File: src/rtl/unified_mem_arbiter_if.sv
// Signal bundle between the IF/MEM pipeline stages, the unified memory arbiter
// and the backing single-port memory.
interface unified_mem_arbiter_if #(
  parameter int ADDR_W = 32,
  parameter int DATA_W = 32
);
  // Handshake: a requester raises x_req and holds it, with stable address and
  // data, until x_ready pulses for one cycle; x_rdata is valid from that cycle
  // on. A req still high during its own ready cycle is the finished request.
  logic              if_req;
  logic [ADDR_W-1:0] if_addr;
  logic [DATA_W-1:0] if_rdata;
  logic              if_ready;
  logic              if_stall;

  logic              dm_req;
  logic              dm_we;
  logic [ADDR_W-1:0] dm_addr;
  logic [DATA_W-1:0] dm_wdata;
  logic [DATA_W-1:0] dm_rdata;
  logic              dm_ready;
  logic              dm_stall;

  logic              mem_en;
  logic              mem_we;
  logic [ADDR_W-1:0] mem_addr;
  logic [DATA_W-1:0] mem_wdata;
  logic [DATA_W-1:0] mem_rdata;
  logic              busy;

  modport slave (
    input  if_req, if_addr, dm_req, dm_we, dm_addr, dm_wdata, mem_rdata,
    output if_rdata, if_ready, if_stall, dm_rdata, dm_ready, dm_stall,
           mem_en, mem_we, mem_addr, mem_wdata, busy
  );

  modport master (
    output if_req, if_addr, dm_req, dm_we, dm_addr, dm_wdata, mem_rdata,
    input  if_rdata, if_ready, if_stall, dm_rdata, dm_ready, dm_stall,
           mem_en, mem_we, mem_addr, mem_wdata, busy
  );
endinterface

File: src/rtl/unified_mem_arbiter.sv
// Shares one fixed-latency unified memory between instruction fetch and the
// MEM stage; DM wins ties, and a just-completed port yields for one cycle.
module unified_mem_arbiter #(
  parameter int LATENCY = 2,
  parameter int ADDR_W  = 32,
  parameter int DATA_W  = 32
) (
  input  logic                     clk,
  input  logic                     rst,
  unified_mem_arbiter_if.slave     bus,
  output logic [1:0]               dbg_state
);
  localparam int CNT_W = $clog2(LATENCY) + 1;
  localparam logic [CNT_W-1:0] CNT_INIT = CNT_W'(LATENCY - 1);

  typedef enum logic [1:0] {
    IDLE    = 2'd0,
    BUSY_IF = 2'd1,
    BUSY_DM = 2'd2
  } state_t;

  state_t            state, state_next;
  logic [CNT_W-1:0]  cnt;
  logic [ADDR_W-1:0] lat_addr;
  logic [DATA_W-1:0] lat_wdata;
  logic              lat_we;
  logic [DATA_W-1:0] if_rdata_r, dm_rdata_r;
  logic              if_ready_r, dm_ready_r;

  logic if_elig, dm_elig;
  logic grant_if, grant_dm, done;

  // The request seen during its own ready cycle is the one just served.
  assign if_elig = bus.if_req & ~if_ready_r;
  assign dm_elig = bus.dm_req & ~dm_ready_r;

  always_ff @(posedge clk) begin
    if (rst) state <= IDLE;
    else     state <= state_next;
  end

  always_comb begin
    state_next = state;
    grant_if   = 1'b0;
    grant_dm   = 1'b0;
    done       = 1'b0;
    case (state)
      IDLE: begin
        if (dm_elig) begin
          state_next = BUSY_DM;
          grant_dm   = 1'b1;
        end else if (if_elig) begin
          state_next = BUSY_IF;
          grant_if   = 1'b1;
        end
      end
      BUSY_IF, BUSY_DM: begin
        if (cnt == '0) begin
          state_next = IDLE;
          done       = 1'b1;
        end
      end
      default: state_next = IDLE;
    endcase
  end

  always_ff @(posedge clk) begin
    if (rst) begin
      cnt        <= '0;
      lat_addr   <= '0;
      lat_wdata  <= '0;
      lat_we     <= 1'b0;
      if_rdata_r <= '0;
      dm_rdata_r <= '0;
      if_ready_r <= 1'b0;
      dm_ready_r <= 1'b0;
    end else begin
      if_ready_r <= done && (state == BUSY_IF);
      dm_ready_r <= done && (state == BUSY_DM);
      if (grant_dm) begin
        lat_addr  <= bus.dm_addr;
        lat_wdata <= bus.dm_wdata;
        lat_we    <= bus.dm_we;
        cnt       <= CNT_INIT;
      end else if (grant_if) begin
        lat_addr  <= bus.if_addr;
        lat_we    <= 1'b0;
        cnt       <= CNT_INIT;
      end else if ((state != IDLE) && (cnt != '0)) begin
        cnt <= cnt - 1'b1;
      end
      if (done && (state == BUSY_IF))
        if_rdata_r <= bus.mem_rdata;
      // A store leaves the previous load data in place.
      if (done && (state == BUSY_DM) && !lat_we)
        dm_rdata_r <= bus.mem_rdata;
    end
  end

  assign bus.mem_en    = (state != IDLE);
  assign bus.mem_we    = (state == BUSY_DM) && lat_we && (cnt == '0);
  assign bus.mem_addr  = lat_addr;
  assign bus.mem_wdata = lat_wdata;
  assign bus.busy      = (state != IDLE);

  assign bus.if_rdata  = if_rdata_r;
  assign bus.dm_rdata  = dm_rdata_r;
  assign bus.if_ready  = if_ready_r;
  assign bus.dm_ready  = dm_ready_r;
  assign bus.if_stall  = bus.if_req & ~if_ready_r;
  assign bus.dm_stall  = bus.dm_req & ~dm_ready_r;

  assign dbg_state = state;
endmodule

File: src/flat_wrapper.sv
// flat-port wrapper written by rule: the top's interface ports become plain ports
module unified_mem_arbiter_flat 
#(
  parameter int LATENCY = 2,
  parameter int ADDR_W  = 32,
  parameter int DATA_W  = 32
)
  (clk, rst, dbg_state, bus_if_req, bus_if_addr, bus_dm_req, bus_dm_we, bus_dm_addr, bus_dm_wdata, bus_mem_rdata, bus_if_rdata, bus_if_ready, bus_if_stall, bus_dm_rdata, bus_dm_ready, bus_dm_stall, bus_mem_en, bus_mem_we, bus_mem_addr, bus_mem_wdata, bus_busy);
  unified_mem_arbiter_if #(.ADDR_W(ADDR_W), .DATA_W(DATA_W)) bus_i ();
  input  logic clk;
  input  logic rst;
  output logic [1:0] dbg_state;
  input wire logic [$bits(bus_i.if_req)-1:0] bus_if_req;
  input wire logic [$bits(bus_i.if_addr)-1:0] bus_if_addr;
  input wire logic [$bits(bus_i.dm_req)-1:0] bus_dm_req;
  input wire logic [$bits(bus_i.dm_we)-1:0] bus_dm_we;
  input wire logic [$bits(bus_i.dm_addr)-1:0] bus_dm_addr;
  input wire logic [$bits(bus_i.dm_wdata)-1:0] bus_dm_wdata;
  input wire logic [$bits(bus_i.mem_rdata)-1:0] bus_mem_rdata;
  output wire logic [$bits(bus_i.if_rdata)-1:0] bus_if_rdata;
  output wire logic [$bits(bus_i.if_ready)-1:0] bus_if_ready;
  output wire logic [$bits(bus_i.if_stall)-1:0] bus_if_stall;
  output wire logic [$bits(bus_i.dm_rdata)-1:0] bus_dm_rdata;
  output wire logic [$bits(bus_i.dm_ready)-1:0] bus_dm_ready;
  output wire logic [$bits(bus_i.dm_stall)-1:0] bus_dm_stall;
  output wire logic [$bits(bus_i.mem_en)-1:0] bus_mem_en;
  output wire logic [$bits(bus_i.mem_we)-1:0] bus_mem_we;
  output wire logic [$bits(bus_i.mem_addr)-1:0] bus_mem_addr;
  output wire logic [$bits(bus_i.mem_wdata)-1:0] bus_mem_wdata;
  output wire logic [$bits(bus_i.busy)-1:0] bus_busy;
  assign bus_i.if_req = bus_if_req;
  assign bus_i.if_addr = bus_if_addr;
  assign bus_i.dm_req = bus_dm_req;
  assign bus_i.dm_we = bus_dm_we;
  assign bus_i.dm_addr = bus_dm_addr;
  assign bus_i.dm_wdata = bus_dm_wdata;
  assign bus_i.mem_rdata = bus_mem_rdata;
  assign bus_if_rdata = bus_i.if_rdata;
  assign bus_if_ready = bus_i.if_ready;
  assign bus_if_stall = bus_i.if_stall;
  assign bus_dm_rdata = bus_i.dm_rdata;
  assign bus_dm_ready = bus_i.dm_ready;
  assign bus_dm_stall = bus_i.dm_stall;
  assign bus_mem_en = bus_i.mem_en;
  assign bus_mem_we = bus_i.mem_we;
  assign bus_mem_addr = bus_i.mem_addr;
  assign bus_mem_wdata = bus_i.mem_wdata;
  assign bus_busy = bus_i.busy;
  unified_mem_arbiter #(.LATENCY(LATENCY), .ADDR_W(ADDR_W), .DATA_W(DATA_W)) u_core (.clk(clk), .rst(rst), .bus(bus_i), .dbg_state(dbg_state));
endmodule
File: config.mk
export PLATFORM = asap7
export DESIGN_NAME = unified_mem_arbiter_flat
export DESIGN_NICKNAME = d
export VERILOG_FILES = /design/src/rtl/unified_mem_arbiter_if.sv /design/src/rtl/unified_mem_arbiter.sv /design/src/flat_wrapper.sv
export SDC_FILE = /design/constraint.sdc
export NUM_CORES = 1
export LEC_CHECK = 0
export BUFFER_PORTS_ARGS = -buffer_cell BUFx3_ASAP7_75t_R
export CORE_UTILIZATION = 36
export CORNER = BC
export CTS_BUF_LIST = BUFx4_ASAP7_75t_R BUFx8_ASAP7_75t_R
export CTS_CLUSTER_DIAMETER = 30
export DETAILED_ROUTE_END_ITERATION = 10
export PLACE_DENSITY = 0.65
export SYNTH_ARGS = -nofsm -noshare
export SYNTH_HDL_FRONTEND = slang
export SYNTH_SLANG_ARGS = --single-unit
File: constraint.sdc
# times in ps, capacitances in fF
create_clock -name clk -period 370 [get_ports clk]
set_clock_uncertainty 5 [all_clocks]
set_input_delay 74 -clock clk [delete_from_list [all_inputs] [get_ports clk]]
set_output_delay 74 -clock clk [all_outputs]
set_load 1 [all_outputs]
==> results.cfg, run 1 <==
[setup_path]
critPathLaunch = u_core.dbg_state[1]$_SDFFE_PP0P_
slowest_stage = AND2x2
regToRegStartpoint = u_core.dbg_state[1]$_SDFFE_PP0P_
worstPathCellList = AND2x2, INVx2, BUFx3
critical_path.max_stage_delay_ps = 61
startpoint_type = register
path_buf_inv = 2
path_delay_family = simple AND/OR/NAND/NOR gates
crit_fanout = 38
worst-setup-path-type = register to output pin
reg2reg_to = u_core.bus.mem_addr[19]$_SDFFE_PP0P_
crit_arrival_ps = 229
critPathCapture = bus_busy
reg2reg_slack_ps = 128
rr_worst_depth = 3
cp.required_ps = 291
end_kind = output pin
cp.depth = 3

[drt]
wl_m4_um = 276
route.detailed.drc = 0
vias = 7229
wl_m2_um = 928
routed_wire_length_per_instance_um = 2.15
drt_iter0_markers = 149
ant_nets = 0
wl_m3_um = 963
wirelength_um = 2320
first_pass_iters = 3
via_per_inst = 6.69

[clock_tree]
cts_setup_buffers = 0
clk_path_buf_depth = 2
ctsResizeCount = 0
ctsHtreeMaxLevel = 4
cts_hold_buf = 0
cts_buffers = 17
cts.clk_slew.worst_paths_ps = 13
cts_tree = built
clk_latency_ps = 58
cts.sinks = 135
cts_root_buf = BUFx4

[final_layout]
final_layout_size_suffix_gt1_share_pct = 51.0
design_area_um2 = 118
area_delta_synth_final_pct = 28.6
n_antenna_cell = 0
finalNetCount = 1085

[floorplan]
die_w_um = 18.0
io_pins = 270
start_util_pct = 36.8
die-area_um2 = 323
fp.dieH_um = 18.0
rows = 58
floorplan.core_area_um2 = 249

[timing]
setup_viol = 0
tightest_slew_ps = 142
slew_violations = 0
finalHoldViolations = 0
rsz0062_at_grt = no
fin_tns_setup_ps = 0
max_freq_mhz = 3250
post-route-min-period_ps = 308
slew_headroom_pct = 55.6
fin_crit_sh_pct = 83.2

[synth]
yosys_warnings = 1
synth.most_common_cell = INVx1
synth_top_flop_cell = DFFHQNx1
synth_cells = 727
ys_seq_area_share_pct = 42.9
syn_nets = 860
syn_area_um2 = 91.7
synth_seq_cells = 135
synth_top_area_cell = DFFHQNx1
synth_top_area_share_pct = 42.9
async_reset_ff_share_pct = 0
syn_avg_cell_area_um2 = 0.126
synth_cell_types = 23
ys_top_cells_by_count = 165 x INVx1, 135 x DFFHQNx1, 96 x OA211x2, 65 x AO21x1, 53 x BUFx2
ys_top_cells_by_area = DFFHQNx1 43%, OA211x2 12%, INVx1 7.9%

[run]
drv_cap = 0

[power]
power.leakage_uw = 0.0726
power_density_nw_per_um2 = 12800
vdd_drop_max_uv = 3580

[global_route]
grt_pass1_vias = 6994
grt_max_degree = 68
grt_pass1_wl_um = 3570
grt_overflow = 0
grt_usage_pct = 8.59

[placement]
port_buffers = 269
hpwl_um = 1660
gp_congestion = 0.556
dpl_cell_area_um2 = 113

[worst_hold_path]
holdCritPathClass = input pin to register

[status]
status = finished, final reports clean
==> worst min-delay path by stage <==
stage / to / cells past startpoint / startpoint
floorplan: u_core.bus.dm_rdata[0]$_SDFFE_PP0P_ / 1 / u_core.bus.dm_rdata[0]$_SDFFE_PP0P_
global placement: u_core.bus.dm_rdata[17]$_SDFFE_PP0P_ / 1 / u_core.bus.dm_rdata[17]$_SDFFE_PP0P_
global route: u_core.lat_we$_SDFFE_PP0P_ / 3 / bus_dm_we
CTS: u_core.lat_we$_SDFFE_PP0P_ / 3 / bus_dm_we
finish: u_core.lat_we$_SDFFE_PP0P_ / 3 / bus_dm_we
detailed placement: u_core.bus.dm_rdata[26]$_SDFFE_PP0P_ / 1 / u_core.bus.dm_rdata[26]$_SDFFE_PP0P_
==> through the flow <==
step | utilization [%] | total power, uW | hold slack (ps) | setup slack (ps) | cells
6_report | 47.3 | 1510 | 25.8 | 62.1 | 1081
4_1_cts | 47.3 | 1530 | 23.7 | 61.6 | 1081
2_1_floorplan | - | 924 | 34.1 | 162 | 727
3_3_place_gp | 45.4 | 1050 | 35.3 | 119 | 1049
3_5_place_dp | 45.4 | 1050 | 35.1 | 119 | 1049
5_1_grt | 47.3 | 1560 | 22.9 | 51.9 | 1081
==> cell type report <==
cell class | count | area, um2
Multi-Input combinational cell | 349 | 38.5
Clock buffer | 19 | 3.11
Clock inverter | 13 | 1.62
Sequential cell | 135 | 39.4
Tap cell | 116 | 3.38
Inverter | 169 | 7.46
Timing Repair Buffer | 280 | 24.5
Fill cell | 1348 | 131
==> per-layer routing <==
layer | share of wire (%) | GRT usage (%)
M7 | 0 | 0
M6 | 0 | 0
M5 | 6.7 | 3.75
M4 | 12 | 5.42
M3 | 41 | 14.7
M2 | 40 | 18.9
==> state kept, by name (all words and copies together) (netlist names) <==
signal,cells
u_core.bus.dm_rdata,32
u_core.bus.if_rdata,32
u_core.bus.mem_addr,32
u_core.bus.mem_wdata,32
u_core.cnt,2
u_core.dbg_state,2
u_core.bus.dm_ready,1
u_core.bus.if_ready,1
u_core.lat_we,1
==> power breakdown <==
| part | internal [uW] | total (uW) | switching, uW |
|---|---|---|---|
| Combinational | 216 | 383 | 167 |
| Clock | 239 | 480 | 241 |
| Sequential | 628 | 650 | 21.9 |
| Total | 1080 | 1510 | 430 |
==> tightest hold or removal path: stages <==
cell and delay, ps:
BUFx3 10, NAND2x1 8, AOI21x1 8
==> cell usage in the layout, fill, tap and decap left out, drive strengths merged, types with 2 or more instances in the layout <==
cell type / n
INV: 180
OR2: 32
AO21: 65
BUF: 299
OA211: 96
OR4: 33
AND2: 5
NAND2: 6
OA21: 34
NOR2: 3
AND4: 2
AND3: 5
AOI211: 32
CKINVDC: 2
DFFHQN: 135
AND5: 32
==> kinds of logic after synthesis <==
logic type	synth area share [%]
buffers and inverters	15.0
AO/OA/AOI/OAI	28.8
flip-flops	42.9
AND/OR/NAND/NOR	13.2
(Power assumes the default switching activity.)
==> run 2, diff against run 1 <==
Clock period 370 ps to 290 ps, I/O delays scaled along.
==> run 2 against run 1 <==
  * Global-route usage is 0.058 points higher
  * Non-clock buffer count is 5 higher
  * Total power is 30% higher
  * Largest cell class unchanged
  * Cell count is 0.46% higher
  * Register-to-register slack worse by 41 ps
  * Worst setup slack worse by 23 ps
  * Count of clock-buffer cells in the layout is 1 lower
  * Highest routed layer unchanged
  * Critical path depth stayed put
  * Combinational power is 29% higher
==> results.cfg, run 2 (synthesis results as in run 1) <==
[status]
status = finished, final reports clean

[clock_tree]
cts_hold_buf = 0
cts.sinks = 135
cts_root_buf = BUFx4
clk_path_buf_depth = 2
clk_latency_ps = 58
cts.clk_slew.worst_paths_ps = 14
cts_buffers = 17
cts_tree = built
ctsHtreeMaxLevel = 4
ctsResizeCount = 0
cts_setup_buffers = 0

[global_route]
grt_pass1_vias = 6925
grt_usage_pct = 8.65
grt_overflow = 0
grt_pass1_wl_um = 3600
grtUsagem3_pct = 14.3
grtUsagem4_pct = 5.70
top_usage_layer = M2
grt_max_degree = 66
grt_use_m2_pct = 19.7

[final_layout]
design_area_um2 = 119
finalNetCount = 1090
final_layout_size_suffix_gt1_share_pct = 51.2
finalNonFillerCells = 1086
n_antenna_cell = 0
layout_common_cells = 283 x BUFx3, 164 x INVx1, 135 x DFFHQNx1
seq_area_um2 = 39.4
area_delta_synth_final_pct = 29.7
multi_input_area_um2 = 38.5
final_common_cell = BUFx3
fillers = 1305

[drt]
first_pass_iters = 4
wirelength_um = 2350
via_per_inst = 6.78
vias = 7360
ant_nets = 0
route.detailed.drc = 0
drt_iter0_markers = 193
routed_wire_length_per_instance_um = 2.16

[floorplan]
io_pins = 270
die-area_um2 = 323
floorplan.core_area_um2 = 249
start_util_pct = 36.8
die_w_um = 18.0
rows = 58
fp.dieH_um = 18.0

[setup_path]
crit_fanout = 10
regToRegStartpoint = u_core.cnt[0]$_SDFFE_PP0P_
startpoint_type = register
reg2reg_to = u_core.bus.if_rdata[27]$_SDFFE_PP0P_
slowest_stage = DFFHQNx1
rr_worst_depth = 4
worst-setup-path-type = register to output pin
end_kind = output pin
crit_arrival_ps = 188
reg2reg_slack_ps = 87
critical_path.max_stage_delay_ps = 54
cp.required_ps = 227
worstPathCellList = AND2x2, INVx2, BUFx3
critPathLaunch = u_core.dbg_state[1]$_SDFFE_PP0P_

[run]
drv_cap = 0

[timing]
max_freq_mhz = 3990
setup_viol = 0
slew_violations = 0
post-route-min-period_ps = 251
finalHoldViolations = 0
rsz0062_at_grt = no
fin_tns_setup_ps = 0
tightest_slew_ps = 128
fin_crit_sh_pct = 86.5
hold_ws_ps = 9.37
slew_headroom_pct = 59.9

[placement]
gp_congestion = 0.559
hpwl_um = 1690
dpl_cell_area_um2 = 114
port_buffers = 269
dp.cells = 1054

[power]
power_density_nw_per_um2 = 16500
p_total_uw = 1960
vdd_drop_max_uv = 4200
power.leakage_uw = 0.0734

[worst_hold_path]
whs_path_depth = 3
holdCritPathClass = input pin to register
min_to = u_core.lat_we$_SDFFE_PP0P_
hp-start = bus_dm_we
==> run 2: changes by cell type in the layout (fill, tap and decap cells not counted), sizes merged <==
cell,previous run,this run
BUF,299,303
CKINVDC,2,3
==> run 2: metrics by stage <==
stage | setup WS, ps | util (%)
floorplan | 98.4 | -
global placement | 63.2 | 45.6
detailed placement | 60.2 | 45.6
CTS | 37.3 | 47.7
global route | 28.9 | 47.7
finish | 39.2 | 47.7
==> run 2: report_power, final <==
part / internal (uW) / switching, uW / total [uW] / leakage [uW]
clock: 311 / 329 / 640 / 0.00380
sequential: 801 / 27.6 / 828 / 0.0219
combinational: 278 / 215 / 494 / 0.0477
total: 1390 / 572 / 1960 / 0.0734
==> run 2: worst max path at each step <==
stage | end | slack (ps) | depth (start not counted)
floorplan | bus_mem_we | 98 | 4
global placement | u_core.bus.mem_addr[4]$_SDFFE_PP0P_ | 63 | 4
detailed placement | u_core.bus.mem_addr[16]$_SDFFE_PP0P_ | 60 | 4
CTS | bus_busy | 37 | 3
global route | bus_busy | 29 | 3
finish | bus_busy | 39 | 3
==> run 2: final cells by class <==
| type | instances | share of cell area (%) |
|---|---|---|
| Clock inverter | 14 | 1.73 |
| Sequential cell | 135 | 33.1 |
| Tap cell | 116 | 2.84 |
| Inverter | 169 | 6.28 |
| Timing Repair Buffer | 285 | 21.1 |
| Multi-Input combinational cell | 349 | 32.4 |
| Clock buffer | 18 | 2.59 |
==> run 2: layer usage <==
layer,vias to the layer above,routed length (um)
M1,2941,-
M2,3755,927
M3,514,949
M4,150,330
M5,0,144
M6,0,0
M7,-,0
==> run 2: critical path: cells and delay by family, from the launching register on <==
kind,cells,cell delay (ps)
buf+inv,2,35
flops,1,54
simple gates,1,38
==> run 3, diff against run 2 <==
Settings changed: BUFFER_PORTS_ARGS -buffer_cell BUFx3_ASAP7_75t_R to not set, CORE_ASPECT_RATIO set to 1.4, DONT_BUFFER_PORTS set to 1, PLACE_DENSITY 0.65 to 0.56.
==> run 3 against run 2 <==
  * Cell area down 18%
  * Sequential power about the same
  * Critical path type unchanged
  * Highest routed layer unchanged
  * Global-route usage fell by 0.43 points
  * Critical endpoint is now dbg_state[1]
  * Total power down 7.9%
  * Clock power decreased by 2%
  * Via count down 13%
  * First-iteration DRC count shrank 32%
  * Register-to-register slack worse by 5 ps
  * Sequential cell count unchanged
  * Cell count fell by 20%
==> results.cfg, run 3 (synthesis results as in run 1) <==
[timing]
fin_crit_sh_pct = 88.3
slew_violations = 0
fin_tns_setup_ps = 0
tightest_slew_ps = 154
rsz0062_at_grt = no
setup_viol = 0
hold_ws_ps = 12.1
post-route-min-period_ps = 256
finalHoldViolations = 0
max_freq_mhz = 3910
slew_headroom_pct = 52.0

[final_layout]
layout_common_cells = 164 x INVx1, 135 x DFFHQNx1, 96 x OA211x2
final_layout_size_suffix_gt1_share_pct = 35.6
finalNonFillerCells = 872
finalNetCount = 854
design_area_um2 = 97.8
final_common_cell = INVx1
area_delta_synth_final_pct = 6.63
n_antenna_cell = 0

[global_route]
grt_pass1_wl_um = 3400
grt_overflow = 0
grt_usage_pct = 8.22
grt_max_degree = 66
grt_pass1_vias = 6272

[drt]
route.detailed.drc = 0
vias = 6409
routed_wire_length_per_instance_um = 2.55
wirelength_um = 2220
first_pass_iters = 4
ant_nets = 0
via_per_inst = 7.35
drt_iter0_markers = 132

[power]
power_density_nw_per_um2 = 18500
power.leakage_uw = 0.0550
vdd_drop_max_uv = 4010
p_total_uw = 1810

[clock_tree]
cts_setup_buffers = 0
cts_buffers = 17
cts.clk_slew.worst_paths_ps = 13
clk_path_buf_depth = 2
cts_tree = built
cts_root_buf = BUFx4
cts.sinks = 135
clk_latency_ps = 58
cts_hold_buf = 31
ctsHtreeMaxLevel = 4
ctsResizeCount = 0

[worst_hold_path]
holdCritPathClass = input pin to register

[setup_path]
critical_path.max_stage_delay_ps = 52
crit_arrival_ps = 193
path_delay_family = buffers and inverters
startpoint_type = register
path_buf_inv = 2
end_kind = output pin
slowest_stage = DFFHQNx1
cp.required_ps = 227
crit_fanout = 36
worstPathCellList = INVx2, BUFx6f
worst-setup-path-type = register to output pin

[run]
drv_cap = 0

[floorplan]
die_w_um = 15.5
io_pins = 270
start_util_pct = 36.6
rows = 69
floorplan.core_area_um2 = 250
fp.dieH_um = 20.9
die-area_um2 = 323

[status]
status = finished, final reports clean

[placement]
hpwl_um = 1610
dpl_cell_area_um2 = 90.8
gp_congestion = 0.570
dp.cells = 806
port_buffers = 0
[run 3: final cells by class]
type                            instances  area, um2
Timing Repair Buffer                   49       3.91
Sequential cell                       135       39.4
Fill cell                            1174        153
Clock buffer                           21       3.60
Multi-Input combinational cell        349       38.5
Clock inverter                         11      0.875
Inverter                              169       7.46
Tap cell                              138       4.02
[run 3: metal layers]
layer  vias to the layer above  track usage [%]  wire (um)
M7                           -                0          0
M6                           0                0          0
M5                           0             4.21        165
M4                         153             4.58        257
M3                         467             15.5        994
M2                        3320             16.3        804
M1                        2469                -          -
[run 3: final timing paths]
| kind | start | endpoint | slack (ps) | cells past startpoint |
|---|---|---|---|---|
| setup / recovery | u_core.dbg_state[1]$_SDFFE_PP0P_ | dbg_state[1] | 34 | 2 |
| hold / removal | bus_dm_we | u_core.lat_we$_SDFFE_PP0P_ | 12 | 3 |
| setup reg to reg | u_core.dbg_state[1]$_SDFFE_PP0P_ | u_core.bus.mem_wdata[22]$_SDFFE_PP0P_ | 82 | 3 |
| hold reg to reg | u_core.bus.dm_rdata[23]$_SDFFE_PP0P_ | u_core.bus.dm_rdata[23]$_SDFFE_PP0P_ | 36 | 1 |
[run 3: worst reg2reg max path: cells and delay by family, from the launching register on]
family | cells | stage delay, ps
flops | 1 | 52
simple gates | 2 | 92
compound gates | 1 | 50
[run 3: stage by stage]
stage               util, %  setup slack (ps)
floorplan                 -              98.4
global placement       36.3              87.7
detailed placement     36.3              82.0
CTS                    39.0              32.5
global route           39.0              27.7
finish                 39.0              33.9
[run 3: where the power goes]
group | switching [uW] | internal, uW | total (uW)
Combinational | 184 | 165 | 349
Clock | 289 | 340 | 629
Sequential | 27.5 | 802 | 829
